==> src/rtl/queue_event_ctrl_if.sv <==
// queue_event_ctrl_if: raw bank-queue buttons in, dispatch pulses and status out.
// master drives buttons/tcount; slave (the controller) drives the rest.
interface queue_event_ctrl_if #(
  parameter int N_TELLERS = 3,
  parameter int TICKET_W  = 4
);

  logic                 arrive_btn;
  logic [N_TELLERS-1:0] next_btn;
  logic [1:0]           tcount;
  logic                 up;
  logic                 down;
  logic [2:0]           occupancy;
  logic [TICKET_W-1:0]  ticket_issued;
  logic [TICKET_W-1:0]  serving_ticket;
  logic [1:0]           serving_teller;
  logic                 reject;
  logic                 idle_call;

  modport master (
    output arrive_btn,
    output next_btn,
    output tcount,
    input  up,
    input  down,
    input  occupancy,
    input  ticket_issued,
    input  serving_ticket,
    input  serving_teller,
    input  reject,
    input  idle_call
  );

  modport slave (
    input  arrive_btn,
    input  next_btn,
    input  tcount,
    output up,
    output down,
    output occupancy,
    output ticket_issued,
    output serving_ticket,
    output serving_teller,
    output reject,
    output idle_call
  );

endinterface

==> src/rtl/queue_event_ctrl.sv <==
// queue_event_ctrl: sync/debounce/edge-detect buttons, arbitrate, emit up/down.
// Ports: clk, reset (sync, active high), bus (slave: buttons in, pulses/status out).
module queue_event_ctrl #(
  parameter int DEBOUNCE_CYCLES = 4,
  parameter int N_TELLERS       = 3,
  parameter int TICKET_W        = 4,
  parameter int DEPTH           = 7
) (
  input logic               clk,
  input logic               reset,
  queue_event_ctrl_if.slave bus
);

  // button index N_TELLERS is the arrival button
  localparam int NB = N_TELLERS + 1;
  localparam int SW = $clog2(NB);
  localparam int CW = (DEBOUNCE_CYCLES > 1) ? $clog2(DEBOUNCE_CYCLES) : 1;

  typedef enum logic [1:0] {
    S_IDLE,
    S_GRANT,
    S_GAP
  } state_t;

  state_t r_state;
  state_t w_state_nxt;

  logic [NB-1:0] w_raw;
  logic [NB-1:0] r_s1;
  logic [NB-1:0] r_s2;
  logic [NB-1:0] r_deb;
  logic [NB-1:0] r_deb_q;
  logic [CW-1:0] r_cnt [NB];
  logic [NB-1:0] r_pend;
  logic [NB-1:0] w_rise;
  logic [NB-1:0] w_clr;

  logic [SW-1:0] r_sel;
  logic [SW-1:0] r_last;
  logic [1:0]    r_skip;
  logic [SW-1:0] w_sel;
  logic [SW-1:0] w_idx;
  logic          w_sel_vld;

  logic [1:0]    w_tc;
  logic [NB-1:0] w_active;
  logic          w_is_arr;
  logic          w_full;
  logic          w_empty;

  logic          w_up;
  logic          w_down;
  logic          w_rej;
  logic          w_idle;

  logic                r_up;
  logic                r_down;
  logic                r_rej;
  logic                r_idle;
  logic [2:0]          r_occ;
  logic [TICKET_W-1:0] r_tiss;
  logic [TICKET_W-1:0] r_tsrv;
  logic [1:0]          r_steller;

  assign w_raw = {bus.arrive_btn, bus.next_btn};

  // input conditioning
  always_ff @(posedge clk) begin
    if (reset) begin
      r_s1    <= '0;
      r_s2    <= '0;
      r_deb   <= '0;
      r_deb_q <= '0;
      for (int b = 0; b < NB; b++) begin
        r_cnt[b] <= '0;
      end
    end else begin
      r_s1    <= w_raw;
      r_s2    <= r_s1;
      r_deb_q <= r_deb;
      for (int b = 0; b < NB; b++) begin
        if (r_s2[b] == r_deb[b]) begin
          r_cnt[b] <= '0;
        end else if (r_cnt[b] == CW'(DEBOUNCE_CYCLES - 1)) begin
          r_deb[b] <= r_s2[b];
          r_cnt[b] <= '0;
        end else begin
          r_cnt[b] <= r_cnt[b] + CW'(1);
        end
      end
    end
  end

  assign w_rise = r_deb & ~r_deb_q;

  // an edge on the button being granted merges into that grant
  assign w_clr = (r_state == S_GRANT) ? (NB'(1) << r_sel) : '0;

  always_ff @(posedge clk) begin
    if (reset) begin
      r_pend <= '0;
    end else begin
      r_pend <= (r_pend | w_rise) & ~w_clr;
    end
  end

  // arbitration: round-robin tellers, arrival only when no call,
  // unless arrival has already been passed over twice
  always_comb begin
    w_sel_vld = 1'b0;
    w_sel     = '0;
    w_idx     = '0;
    for (int i = 1; i <= N_TELLERS; i++) begin
      w_idx = SW'((int'(r_last) + i) % N_TELLERS);
      if (!w_sel_vld && r_pend[w_idx]) begin
        w_sel_vld = 1'b1;
        w_sel     = w_idx;
      end
    end
    if (r_pend[N_TELLERS] && (!w_sel_vld || r_skip == 2'd2)) begin
      w_sel_vld = 1'b1;
      w_sel     = SW'(N_TELLERS);
    end
  end

  always_ff @(posedge clk) begin
    if (reset) begin
      r_sel  <= '0;
      r_last <= SW'(N_TELLERS - 1);
      r_skip <= '0;
    end else if (r_state == S_IDLE && w_sel_vld) begin
      r_sel <= w_sel;
      if (w_sel == SW'(N_TELLERS)) begin
        r_skip <= '0;
      end else begin
        r_last <= w_sel;
        if (r_pend[N_TELLERS] && r_skip != 2'd2) begin
          r_skip <= r_skip + 2'd1;
        end
      end
    end
  end

  // FSM state register
  always_ff @(posedge clk) begin
    if (reset) begin
      r_state <= S_IDLE;
    end else begin
      r_state <= w_state_nxt;
    end
  end

  // FSM next state
  always_comb begin
    w_state_nxt = r_state;
    unique case (r_state)
      S_IDLE:  if (w_sel_vld) w_state_nxt = S_GRANT;
      S_GRANT: w_state_nxt = S_GAP;
      S_GAP:   w_state_nxt = S_IDLE;
      default: w_state_nxt = S_IDLE;
    endcase
  end

  // teller i+1 active iff i < tcount, tcount 0 read as 1
  assign w_tc = (bus.tcount == 2'd0) ? 2'd1 : bus.tcount;

  always_comb begin
    w_active = '0;
    for (int i = 0; i < N_TELLERS; i++) begin
      w_active[i] = (i < int'(w_tc));
    end
  end

  assign w_is_arr = (r_sel == SW'(N_TELLERS));
  assign w_full   = (r_occ == 3'(DEPTH));
  assign w_empty  = (r_occ == 3'd0);

  // FSM outputs: exactly one action in GRANT
  always_comb begin
    w_up   = 1'b0;
    w_down = 1'b0;
    w_rej  = 1'b0;
    w_idle = 1'b0;
    if (r_state == S_GRANT) begin
      unique case (1'b1)
        w_is_arr && w_full:                    w_rej  = 1'b1;
        w_is_arr && !w_full:                   w_up   = 1'b1;
        !w_is_arr && w_active[r_sel] && w_empty:  w_idle = 1'b1;
        !w_is_arr && w_active[r_sel] && !w_empty: w_down = 1'b1;
        default: ;
      endcase
    end
  end

  // registered outputs and queue/ticket state
  always_ff @(posedge clk) begin
    if (reset) begin
      r_up      <= 1'b0;
      r_down    <= 1'b0;
      r_rej     <= 1'b0;
      r_idle    <= 1'b0;
      r_occ     <= '0;
      r_tiss    <= '0;
      r_tsrv    <= '0;
      r_steller <= '0;
    end else begin
      r_up   <= w_up;
      r_down <= w_down;
      r_rej  <= w_rej;
      r_idle <= w_idle;
      if (w_up) begin
        r_occ  <= r_occ + 3'd1;
        r_tiss <= r_tiss + TICKET_W'(1);
      end
      if (w_down) begin
        r_occ     <= r_occ - 3'd1;
        r_tsrv    <= r_tsrv + TICKET_W'(1);
        r_steller <= 2'(r_sel) + 2'd1;
      end
    end
  end

  assign bus.up             = r_up;
  assign bus.down           = r_down;
  assign bus.reject         = r_rej;
  assign bus.idle_call      = r_idle;
  assign bus.occupancy      = r_occ;
  assign bus.ticket_issued  = r_tiss;
  assign bus.serving_ticket = r_tsrv;
  assign bus.serving_teller = r_steller;

endmodule

==> src/flat_wrapper.sv <==
// flat-port wrapper written by rule: the top's interface ports become plain ports
module queue_event_ctrl_flat 
#(
  parameter int DEBOUNCE_CYCLES = 4,
  parameter int N_TELLERS       = 3,
  parameter int TICKET_W        = 4,
  parameter int DEPTH           = 7
)
  (clk, reset, bus_arrive_btn, bus_next_btn, bus_tcount, bus_up, bus_down, bus_occupancy, bus_ticket_issued, bus_serving_ticket, bus_serving_teller, bus_reject, bus_idle_call);
  queue_event_ctrl_if #(.N_TELLERS(N_TELLERS), .TICKET_W(TICKET_W)) bus_i ();
  input logic clk;
  input logic reset;
  input wire logic [$bits(bus_i.arrive_btn)-1:0] bus_arrive_btn;
  input wire logic [$bits(bus_i.next_btn)-1:0] bus_next_btn;
  input wire logic [$bits(bus_i.tcount)-1:0] bus_tcount;
  output wire logic [$bits(bus_i.up)-1:0] bus_up;
  output wire logic [$bits(bus_i.down)-1:0] bus_down;
  output wire logic [$bits(bus_i.occupancy)-1:0] bus_occupancy;
  output wire logic [$bits(bus_i.ticket_issued)-1:0] bus_ticket_issued;
  output wire logic [$bits(bus_i.serving_ticket)-1:0] bus_serving_ticket;
  output wire logic [$bits(bus_i.serving_teller)-1:0] bus_serving_teller;
  output wire logic [$bits(bus_i.reject)-1:0] bus_reject;
  output wire logic [$bits(bus_i.idle_call)-1:0] bus_idle_call;
  assign bus_i.arrive_btn = bus_arrive_btn;
  assign bus_i.next_btn = bus_next_btn;
  assign bus_i.tcount = bus_tcount;
  assign bus_up = bus_i.up;
  assign bus_down = bus_i.down;
  assign bus_occupancy = bus_i.occupancy;
  assign bus_ticket_issued = bus_i.ticket_issued;
  assign bus_serving_ticket = bus_i.serving_ticket;
  assign bus_serving_teller = bus_i.serving_teller;
  assign bus_reject = bus_i.reject;
  assign bus_idle_call = bus_i.idle_call;
  queue_event_ctrl #(.DEBOUNCE_CYCLES(DEBOUNCE_CYCLES), .N_TELLERS(N_TELLERS), .TICKET_W(TICKET_W), .DEPTH(DEPTH)) u_core (.clk(clk), .reset(reset), .bus(bus_i));
endmodule
==> config.mk <==
export PLATFORM = ihp-sg13g2
export DESIGN_NAME = queue_event_ctrl_flat
export DESIGN_NICKNAME = d
export VERILOG_FILES = /design/src/rtl/queue_event_ctrl_if.sv /design/src/rtl/queue_event_ctrl.sv /design/src/flat_wrapper.sv
export SDC_FILE = /design/constraint.sdc
export NUM_CORES = 1
export LEC_CHECK = 0
export ABC_AREA = 0
export BUFFER_PORTS_ARGS = -buffer_cell sg13g2_buf_2
export CAP_MARGIN = 40
export CORE_MARGIN = 35
export CORE_UTILIZATION = 52
export CTS_CLUSTER_DIAMETER = 120
export DETAILED_ROUTE_END_ITERATION = 7
export PLACE_DENSITY = 0.77
export SKIP_LAST_GASP = 1
export SLEW_MARGIN = 20
export SYNTH_ARGS = -nofsm -noshare
export SYNTH_HDL_FRONTEND = slang
export SYNTH_SLANG_ARGS = --single-unit
==> constraint.sdc <==
create_clock -name clk -period 0.9 [get_ports clk]
set_input_delay 0 -clock clk [delete_from_list [all_inputs] [get_ports clk]]
set_output_delay 0 -clock clk [all_outputs]
set_load 0.1 [all_outputs]
==> results of run 1 <==
kinds of logic (layout without fill, tap and decap cells):
group	count (synthesis)	in the layout	share of synthesized area (%)
AO/OA/AOI/OAI	27	27	6.30
XOR/XNOR	11	11	3.67
buffers and inverters	19	91	3.34
flip-flops	53	53	59.7
multiplexers	5	5	2.09
other	1	53	0.167
AND/OR/NAND/NOR	117	117	24.7
stage by stage:
stage | setup TNS (ns) | total power, W | instance area [sq um]
floorplan | -1.16 | 0.00330 | 4780
global placement | -0.00673 | 0.00333 | 5140
detailed placement | -0.0123 | 0.00333 | 5140
CTS | -0.0317 | 0.00425 | 5410
global route | -0.733 | 0.00434 | 5510
finish | -0.0172 | 0.00422 | 5510
repair_timing:
action,4_1_cts,5_1_grt
endpoints found under the setup margin,5,23
hold buffers,4,0
setup buffers,3,4
gates resized for setup,2,17
endpoints found under the hold margin,4,0
gates cloned,0,0
pin swaps,3,12
report_power, final:
part | switching [W] | internal [W]
Clock | 0.000499 | 0.000429
Sequential | 0.00000727 | 0.00319
Combinational | 0.0000600 | 0.0000395
Total | 0.000567 | 0.00366
cell type report:
| cell class | instances | share of cell area (%) |
|---|---|---|
| clock buffer | 13 | 2.90 |
| inverter | 10 | 0.988 |
| tie | 53 | 6.99 |
| multi-input combinational | 160 | 30.4 |
| sequential | 53 | 47.5 |
| clock inverter | 3 | 0.297 |
| timing repair buffer | 65 | 11.0 |
how the worst min path moves through the flow:
stage / startpoint / to / slack (ns)
finish: reset / u_core.r_deb_q[2] / 0.06
global route: reset / u_core.bus.serving_ticket[1] / 0.05
CTS: reset / u_core.bus.serving_ticket[1] / 0.05
detailed placement: bus_arrive_btn / u_core.r_s1[3] / 0.16
global placement: bus_arrive_btn / u_core.r_s1[3] / 0.16
floorplan: bus_next_btn[0] / u_core.r_s1[0] / 0.09
layout by cell type, fill, tap and decap left out, types with 3 or more instances in the layout:
cell type	n
sg13g2_buf_4	12
sg13g2_nor2_2	5
sg13g2_nor2b_1	19
sg13g2_inv_1	13
sg13g2_nor2b_2	3
sg13g2_and3_1	5
sg13g2_nor4_1	4
sg13g2_nand3b_1	4
sg13g2_dfrbpq_1	43
sg13g2_a221oi_1	4
sg13g2_xnor2_1	11
sg13g2_and2_1	6
sg13g2_buf_2	32
sg13g2_mux2_1	5
sg13g2_nand4_1	3
sg13g2_nor3_1	13
sg13g2_dlygate4sd3_1	4
sg13g2_buf_1	29
sg13g2_nor2_1	15
sg13g2_tiehi	53
sg13g2_nand3_1	12
sg13g2_nand2_1	14
sg13g2_nor3_2	4
sg13g2_dfrbpq_2	10
sg13g2_o21ai_1	9
sg13g2_a21oi_1	10
layer usage:
layer	up-vias	routed length (microns)
Metal1	1026	-
Metal2	778	3780
Metal4	0	66
Metal3	18	2990
Metal5	-	0
worst max-delay path: stages (launching register included):
cell and delay [ns]:
sg13g2_dfrbpq_2 0.20, sg13g2_buf_2 0.08, sg13g2_or2_1 0.11, sg13g2_nand3_1 0.05, sg13g2_buf_2 0.11, sg13g2_nand3_1 0.09, sg13g2_a221oi_1 0.15
flip-flops by register name (all words and copies together) (netlist names), 3 cells and up:
| name | count |
|---|---|
| u_core.bus.serving_ticket | 4 |
| u_core.bus.occupancy | 3 |
| u_core.r_deb_q | 4 |
| u_core.r_pend | 4 |
| u_core.r_s2 | 4 |
| u_core.r_s1 | 4 |
| u_core.r_deb | 4 |
| u_core.r_cnt | 8 |
| u_core.bus.ticket_issued | 4 |
==> run summary, run 1 <==
The standby leakage power came out at 183 nW. After clock tree synthesis, the clock-pin slew on the worst setup and hold paths is 0.05 ns. The area of the die is 26,100 sq um. The total area of multi-input combinational cells is 1670 sq um. The first-pass GRT wire length came out at 11.1 mm.

The endpoint identified for the worst register-to-register timing path is u_core.bus.occupancy[0]. Once routing completed, OpenROAD measured the worst setup slack at -0.0124 ns. Setup repair after global routing could not meet its margin everywhere. The count of final hold-check violations is 0. The area of the core is 7930 sq um.

The worst setup timing slack at the placement stage is -0.00658 ns. The power density normalized to cell area came out at 767 nW/um^2. The maximum fanout encountered on the critical timing path came out at 6. The total of warnings raised by yosys came out at 1.

The footprint of the flip-flops and latches is 2610 sq um. The per-instance average area after synthesis came out at 18.7 sq um. The count of pins over their slew limit came out at 0. The depth of the worst register-to-register path came out at 6.

The clock latency on the worst-skew pair is 0.23 ns. The final-layout fill cell count came out at 356. Once detail routing completed, the nets flagged for antenna violations numbered 0.

The routed wire length per instance came out at 19.1 microns. The number of unique standard cell types used by synthesis came out at 30. The cell accounting for the most synthesized area is sg13g2_dfrbpq_1. The worst setup path is launched from a flop. The weighted congestion at the end of routability-driven global placement came out at 0.473. The floorplan die height came out at 161 microns.

The floorplan has 23 rows. Among all cell types in the netlist, the one instantiated most often is sg13g2_dfrbpq_1. The layout cell share with drive strength beyond 1 is 20.2%. The number of vias per cell came out at 5.10. Sequential elements use 59.7% of the synthesized area. The CTS root buffer is sg13g2_buf_4. The maximum vdd ir drop came out at 13,400 uV. The count of buffers added on input and output ports is 24. The overall global routing resource usage came out at 3.63%.

The beginning of the critical path is u_core.r_sel[0]. The worst-case headroom to the max-slew limit is 91.2%. The DRC marker count from the first detailed-route iteration is 87. The class of the most critical setup path is reg2reg. Following the worst setup path forward leads to its endpoint at u_core.bus.occupancy[0]. The horizontal die dimension came out at 161 microns.

The commonest cells after synthesis are sg13g2_dfrbpq_1, sg13g2_nor2b_1, sg13g2_nor2_1, sg13g2_nor3_1, sg13g2_nand2_1. The wire length after detailed routing is 6.84 mm. The CTS sink count is 53. The worst setup path is captured at a flop. The Metal3 track demand over resource came out at 5.88%.

The highest achievable clock rate came out at 1100 MHz. The total number of tap cells is 0. Cells fill 69.5% of the core in the end.

The depth of the CTS H-tree came out at 3. The gate count of the mapped netlist came out at 233. The largest net degree at the start of global routing is 9. The count of max-cap constraint violations is 0.

Buffers inserted during clock tree synthesis total 9. The maximum count of clock buffers along a single path is 2. The busiest metal layer after global routing is Metal2. For the finished layout, the period the worst path requires is 0.912 ns. The via count of the first global-routing pass came to 1,878.

The number of remaining DRC errors is 0. The fraction of post-synthesis cell area in the top cell type by area came out at 59.7%. The number of standard cells in the final layout excluding fillers came out at 357.

The I/O pin count is 25. The worst endpoint data arrival time came out at 1.00 ns. Global routing consumed, on the Metal2 layer, 8.93% of the routing resources. The ratio of final minimum period to clock period came out at 101%.

The final setup skew is 0.00715 ns. The number of cells in the design after placement is 330. Along the worst hold path, the cell count comes to 3. The final reports fail on negative setup slack. The area added between synthesis and finish is 26.6%. The initial antenna violation count is 0. TritonCTS built the clock tree. The number of vias in the routed layout is 1,822.

Setup violations remaining at the end of the flow were counted as 2. The detailed-routing iteration count for the pre-antenna-repair pass is 4. In the final design database the tool counted 360 nets. For this run, the leading register cell type out of synthesis is sg13g2_dfrbpq_1. At the worst endpoint, the required time is 0.99 ns. The half-perimeter wire length after detailed placement is 5.34 mm. The worst register-to-register path begins at u_core.r_sel[0].

The starting density of the core is 54.9%. The worst hold margin is 0.0599 ns. The run finished, with violations left. The measured slew at the worst slew-check pin came out at 0.221 ns. The repair_antennas step left the layout with diodes totalling 0.

In this run the cell area of the synthesized design comes to 4350 sq um. The register-to-register path setup slack is -0.01 ns. The remaining global-route overflow is 0. The worst hold path belongs to the class in2reg. The max-fanout violation count is 0. In the post-synthesis netlist, the biggest area contributors are sg13g2_dfrbpq_1, sg13g2_nor2b_1, sg13g2_xnor2_1, sg13g2_nor3_1, sg13g2_nor2_1. The total of flip-flops plus latches after synthesis is 53. In the global route stage, Metal4 resource usage came out at 0%.
No activity file was read; power rests on OpenSTA's default activity.
==> run 2, diff against run 1 <==
CAP_MARGIN = unset   (was 40)
CELL_PAD_IN_SITES_DETAIL_PLACEMENT = 0   (was unset)
CELL_PAD_IN_SITES_GLOBAL_PLACEMENT = 2   (was unset)
CORE_ASPECT_RATIO = 2   (was unset)
CORE_UTILIZATION = 36   (was 52)
PLACE_DENSITY = unset   (was 0.77)
PLACE_DENSITY_LB_ADDON = 0.1   (was unset)
==> run 2 against run 1 <==
  * The run still ends with negative setup slack unresolved
  * Sequential share of layout area shrank 2.0 points
  * Flip-flop and latch count did not move
  * Global-route usage down 0.33 points
  * Design area increased by 4.3%
  * First-iteration DRC count fell by 21%
  * Final cell count up 3.1%
  * Largest power group unchanged
==> run summary, run 2 (synthesis results as in run 1) <==
The horizontal die dimension is 148 microns (was 161 microns). The CTS sink count is 53 (unchanged). The number of nets in the layout is 371 (was 360).

The element type at the critical path end was a flop (unchanged). The number of vias in the routed layout is 1,825 (was 1,822). The initial antenna violation count came to 0 (unchanged). The count of buffers inserted at the top-level ports was 24 (unchanged). The count of final hold-check violations is 0 (unchanged). Failing checks: negative setup slack (unchanged). The commonest non-fill, non-tap cell in the layout is sg13g2_tiehi (unchanged). The worst endpoint data arrival time came out at 0.97 ns (was 1.00 ns).

The area added between synthesis and finish came out at 32.1% (was 26.6%). The worst hold margin came to 0.0231 ns (was 0.0599 ns). The number of antenna repair diodes came to 0 (unchanged). The class of the most critical setup path is reg2reg (unchanged). The count of pins over their slew limit was 0 (unchanged). The detailed-routing iteration count for the pre-antenna-repair pass is 4 (unchanged).

The largest net degree at the start of global routing came out at 9 (unchanged). The number of endpoints failing setup at the final stage came out at 3 (was 2). Cell Chain, Critical Path: or2_1, nand3_1, buf_2, nand3_1, mux2_1 (was buf_2, or2_1, nand3_1, buf_2, nand3_1, a221oi_1). The flip-flop count of the largest register after layout is 8 (unchanged). The layout cell share with drive strength beyond 1 came out at 21.5% (was 20.2%).

The cell at the slowest stage of the critical path was sg13g2_dfrbpq_2 (unchanged). The final setup skew came out at 0.00252 ns (was 0.00715 ns). The maximum vdd ir drop is 15,500 uV (was 13,400 uV). The ratio of final minimum period to clock period came out at 101% (about the same). The via count of the first global-routing pass came out at 1,878 (unchanged). The maximum fanout encountered on the critical timing path is 6 (unchanged). The measured slew at the worst slew-check pin came out at 0.218 ns (was 0.221 ns). The delay contributed by the slowest stage of the critical path is 0.21 ns (was 0.20 ns). The count of max-cap constraint violations is 0 (unchanged).

Counting stages on the worst path, the most repeated cell is sg13g2_nand3_1. The routed wire length per instance is 20.6 microns (was 19.1 microns). The total power came out at 0.00469 W (was 0.00422 W). The overall global routing resource usage is 3.29% (was 3.63%). The floorplan die height was 225 microns (was 161 microns). The number of buffers created by CTS was 9 (unchanged). The worst-case headroom to the max-slew limit came out at 91.3% (was 91.2%). The highest achievable clock rate is 1100 MHz (about the same). The weighted congestion at the end of routability-driven global placement is 0.467 (was 0.473). The I/O pin count came out at 25 (unchanged). The remaining global-route overflow was 0 (unchanged). The depth of the CTS H-tree was 3 (unchanged). The number of cells in the design after placement was 345 (was 330).

The clock latency on the worst-skew pair is 0.18 ns (was 0.23 ns). The half-perimeter wire length after detailed placement came out at 6.03 mm (was 5.34 mm). The maximum count of clock buffers along a single path came out at 2 (unchanged). The placement row count is 40 (was 23).

The register ranked first by flip-flop count is u_core.r_cnt (unchanged). The number of standard cells in the final layout excluding fillers came out at 368 (was 357). The clock-pin slew reported for the worst setup and hold paths after clock tree synthesis is 0.03 ns (was 0.05 ns). The residual antenna-violating net count after detailed routing is 0 (unchanged). The area of the core came to 11,700 sq um (was 7930 sq um). The number of vias per cell is 4.96 (was 5.10). Outcome: finished with violations (unchanged). The first-pass GRT wire length came out at 12.0 mm (was 11.1 mm). The number of remaining DRC errors came to 0 (unchanged).

Setup repair after global routing missed its margin: yes (unchanged). The startpoint kind of the worst setup timing path is a flop (unchanged). The clock tree from TritonCTS is built (unchanged). The area of the die is 33,300 sq um (was 26,100 sq um). The CTS root buffer is sg13g2_buf_8 (was sg13g2_buf_4).

The final design utilization came out at 49.2% (was 69.5%). The max-fanout violation count came out at 0 (unchanged). Leading cell types in the layout, fill and taps excluded: sg13g2_tiehi, sg13g2_dfrbpq_1, sg13g2_buf_2 (unchanged). The starting density of the core came to 37.2% (was 54.9%). The total number of tap cells came out at 0 (unchanged). The power density normalized to cell area is 816 nW/um^2 (was 767 nW/um^2). The wire length after detailed routing came out at 7.58 mm (was 6.84 mm). The worst path setup slack after routing is -0.00735 ns (was -0.0124 ns).

The DRC marker count from the first detailed-route iteration is 69 (was 87). The standby leakage power came out at 391 nW (was 183 nW). The required time at the worst-slack endpoint came to 0.96 ns (was 0.99 ns).

The final critical path time including I/O delays and setup is 0.907 ns (was 0.912 ns). The classification of the worst-slack hold path is in2reg (unchanged).
==> run 2: stage by stage <==
step	TNS [ns]	setup slack [ns]	cell area (sq um)
global route	-0.670	-0.0841	5750
CTS	-0.0161	-0.0154	5680
detailed placement	-0.0691	-0.0333	5330
floorplan	-1.16	-0.231	4780
finish	-0.00914	-0.00735	5750
global placement	-0.00652	-0.00467	5330
==> run 2: final cells by class <==
cell class | count | area [sq um]
fill | 721 | 5940
sequential | 53 | 2610
multi-input combinational | 160 | 1690
timing repair buffer | 76 | 749
tie | 53 | 385
clock buffer | 13 | 241
inverter | 10 | 54.4
clock inverter | 3 | 16.3
==> run 2: path summary, 6_finish.rpt <==
check	depth (start not counted)	from	slack [ns]	end
min	2	reset	0.02	u_core.r_s2[2]
max	5	u_core.r_sel[1]	-0.007	u_core.bus.serving_ticket[1]
max reg2reg	5	u_core.r_sel[1]	-0.007	u_core.bus.serving_ticket[1]
min reg2reg	1	u_core.r_s1[3]	0.26	u_core.r_s2[3]
==> run 2: power by group <==
part           total, W  switching [W]  internal [W]
Combinational  0.000108      0.0000634     0.0000447
Sequential      0.00321     0.00000699       0.00320
Clock           0.00137       0.000572      0.000796
Total           0.00469       0.000643       0.00404
==> run 2: what timing repair did <==
item,in CTS,in global routing
resized for setup,4,14
hold endpoints to repair,4,0
setup buffers,3,0
hold buffers,4,0
pin swaps,3,12
endpoints found under the setup margin,8,19
==> run 2: layer usage <==
metal   vias to the layer above  wire (microns)  GRT usage, %
Metal1                     1057               -             -
Metal2                      751            4780          9.79
Metal3                       17            2660          3.98
Metal4                        0             145             0
Metal5                        -               0             0
==> run 2: worst max-delay path: cells and delay by family (launching register included) <==
| family | cells | cell delay [ns] |
|---|---|---|
| DFF | 1 | 0.21 |
| muxes | 1 | 0.15 |
| buffers and inverters | 1 | 0.14 |
| and+or+nand+nor | 3 | 0.29 |
==> run 3, diff against run 2 <==
RECOVER_POWER = 25   (was unset)
==> run 3 against run 2 <==
  * First-iteration DRC count up 26%
  * Die area unchanged
  * Fmax down 0.22%
  * Design area down 0.32%
  * Clock-buffer cell count unchanged
  * The run still ends with negative setup slack unresolved
  * Largest cell class unchanged
  * Non-clock buffer count unchanged
  * Final cell count unchanged
  * Clock power about the same
  * Utilization down 0.16 points
  * Register-to-register slack about the same
==> run summary, run 3 (synthesis results as in run 1) <==
Outcome: finished with violations (unchanged). Failing checks: negative setup slack (unchanged). The standby leakage power is 392 nW (was 391 nW).

The number of vias per cell came out at 4.96 (about the same). The flip-flop count of the largest register after layout came to 8 (unchanged). The half-perimeter wire length after detailed placement is 6.03 mm (unchanged). The worst-case headroom to the max-slew limit came out at 91.3% (unchanged).

The net switching fraction of the power is 13.8% (was 13.7%). The maximum count of clock buffers along a single path came to 2 (unchanged). The initial antenna violation count is 0 (unchanged). The placement row count is 40 (unchanged). The measured slew at the worst slew-check pin is 0.218 ns (unchanged). The residual antenna-violating net count after detailed routing came out at 0 (unchanged). The busiest metal layer after global routing was Metal2 (unchanged). The cell with the most instances on the worst path is sg13g2_nand3_1 (unchanged). The routed wire length per instance is 20.7 microns (was 20.6 microns).

The area of the core is 11,700 sq um (unchanged). The final-layout fill cell count came out at 722 (was 721). The floorplan die height is 225 microns (unchanged). The max-fanout violation count was 0 (unchanged). The first-pass GRT wire length is 12.0 mm (unchanged). The worst endpoint data arrival time came out at 0.97 ns (about the same). The maximum vdd ir drop is 15,600 uV (was 15,500 uV). The CTS sink count came out at 53 (unchanged).

The class of the most critical setup path is reg2reg (unchanged). The number of nets in the layout came out at 371 (unchanged). The Metal4 capacity usage during global routing came out at 0% (unchanged). The final design utilization is 49.0% (was 49.2%). The number of vias in the routed layout is 1,827 (was 1,825). The cell at the slowest stage of the critical path is sg13g2_dfrbpq_2 (unchanged).

The classification of the worst-slack hold path is in2reg (unchanged). The count of buffers inserted at the top-level ports was 24 (unchanged). The share of total power in sequential cells is 68.5% (about the same). The largest net degree at the start of global routing is 9 (unchanged).

The buffer and inverter count on the worst path is 1 (unchanged). The detailed-routed wire length on Metal3 is 2.66 mm (about the same). The worst path setup slack after routing came out at -0.00933 ns (was -0.00735 ns). The element type at the critical path end was a flop (unchanged). The starting density of the core was 37.2% (unchanged). The ratio of final minimum period to clock period is 101% (about the same).

The total number of tap cells is 0 (unchanged). The summed negative setup slack over all endpoints came out at -0.0191 ns (was -0.00914 ns). The clock-pin slew reported for the worst setup and hold paths after clock tree synthesis is 0.03 ns (about the same). The register ranked first by flip-flop count is u_core.r_cnt (unchanged). Cell Chain, Critical Path: or2_1, nand3_1, buf_2, nand3_1, mux2_1 (unchanged). The commonest non-fill, non-tap cell in the layout is sg13g2_tiehi (unchanged). The area of the die is 33,300 sq um (unchanged). The number of buffers created by CTS came out at 9 (unchanged). The weighted congestion at the end of routability-driven global placement is 0.467 (unchanged). The horizontal die dimension came out at 148 microns (unchanged). The power density normalized to cell area came to 818 nW/um^2 (was 816 nW/um^2).

Leading cell types in the layout, fill and taps excluded: sg13g2_tiehi, sg13g2_dfrbpq_1, sg13g2_buf_1 (was sg13g2_tiehi, sg13g2_dfrbpq_1, sg13g2_buf_2). The number of cells in the design after placement is 345 (unchanged). The area added between synthesis and finish is 31.7% (was 32.1%). The layout cell share with drive strength beyond 1 is 20.4% (was 21.5%). The highest achievable clock rate came out at 1100 MHz (about the same). The delay contributed by the slowest stage of the critical path is 0.21 ns (about the same). The Metal3 track demand over resource came out at 3.98% (unchanged).

The combinational share of power came to 2.2% (was 2.3%). The number of endpoints failing setup at the final stage is 3 (unchanged). The number of antenna repair diodes came to 0 (unchanged).

Setup repair after global routing missed its margin: yes (unchanged). The detailed-routing iteration count for the pre-antenna-repair pass is 4 (unchanged). The Metal2 track demand over resource in global routing is 9.79% (unchanged). The startpoint kind of the worst setup timing path is a flop (unchanged). The final design instance area without fill came to 5730 sq um (was 5750 sq um).

The final setup skew came out at 0.00229 ns (was 0.00252 ns). The overall global routing resource usage came out at 3.29% (unchanged). The I/O pin count came to 25 (unchanged). The wire length after detailed routing is 7.61 mm (was 7.58 mm).

The Metal2 wire length came to 4.85 mm (was 4.78 mm). The clock tree from TritonCTS was built (unchanged). The clock latency on the worst-skew pair is 0.18 ns (about the same). The placed standard-cell area is 5330 sq um (unchanged).

The critical path's top delay family is simple AND/OR/NAND/NOR gates (unchanged). The via count of the first global-routing pass came to 1,878 (unchanged). The final critical path time including I/O delays and setup came out at 0.909 ns (was 0.907 ns). The net load switching power came to 0.000644 W (was 0.000643 W).

The count of pins over their slew limit came out at 0 (unchanged). The number of standard cells in the final layout excluding fillers came out at 368 (unchanged). The count of final hold-check violations came out at 0 (unchanged). The DRC marker count from the first detailed-route iteration came to 87 (was 69). The maximum fanout encountered on the critical timing path came out at 6 (unchanged). The CTS root buffer is sg13g2_buf_8 (unchanged). The remaining global-route overflow came to 0 (unchanged). The required time at the worst-slack endpoint was 0.96 ns (about the same). The count of max-cap constraint violations is 0 (unchanged). The number of remaining DRC errors is 0 (unchanged). The share of total power in the clock network came out at 29.2% (about the same). The length of routed Metal4 wiring came to 95 microns (was 145 microns).

The internal power contribution is 0.00404 W (about the same). The depth of the CTS H-tree was 3 (unchanged).
==> run 3: path summary, 6_finish.rpt <==
path | start | endpoint | slack [ns] | cells past startpoint
hold / removal | reset | u_core.r_s2[2] | 0.09 | 2
setup / recovery | u_core.r_sel[1] | u_core.bus.serving_ticket[1] | -0.009 | 5
setup reg to reg | u_core.r_sel[1] | u_core.bus.serving_ticket[1] | -0.009 | 5
hold reg to reg | u_core.r_s1[3] | u_core.r_s2[3] | 0.26 | 1
==> run 3: cell type report <==
type | instances | area [sq um] | share of cell area, %
sequential | 53 | 2610 | 45.6
multi-input combinational | 160 | 1690 | 29.5
timing repair buffer | 76 | 731 | 12.8
tie | 53 | 385 | 6.72
clock buffer | 13 | 241 | 4.21
inverter | 10 | 54.4 | 0.950
clock inverter | 3 | 16.3 | 0.285
==> run 3: per-stage QoR <==
step / total power, W / hold WS (ns) / setup WS (ns)
floorplan: 0.00330 / 0.0901 / -0.231
global placement: 0.00334 / 0.155 / -0.00467
detailed placement: 0.00334 / 0.158 / -0.0333
CTS: 0.00474 / 0.0131 / -0.0154
global route: 0.00484 / 0.0875 / -0.0841
finish: 0.00469 / 0.0853 / -0.00933
==> run 3: routing by layer <==
metal / vias up / part of all wire (%)
Metal1: 1058 / -
Metal2: 751 / 64
Metal3: 18 / 35
Metal4: 0 / 1.2
Metal5: - / 0
==> run 3: timing repair <==
action	CTS	global route
resized for setup	4	14
pin swaps	3	12
hold buffers	4	0
endpoints found under the hold margin	4	0
setup buffers	3	0
endpoints found under the setup margin	8	19
==> run 3: power groups by stage <==
stage                     clock [W]  sequential [W]  combinational (W)
after floorplan                   0         0.00324          0.0000595
after global placement            0         0.00324          0.0000947
after detailed placement          0         0.00324          0.0000959
after CTS                   0.00143         0.00321           0.000106
after global routing        0.00151         0.00321           0.000118
final                       0.00137         0.00321           0.000104
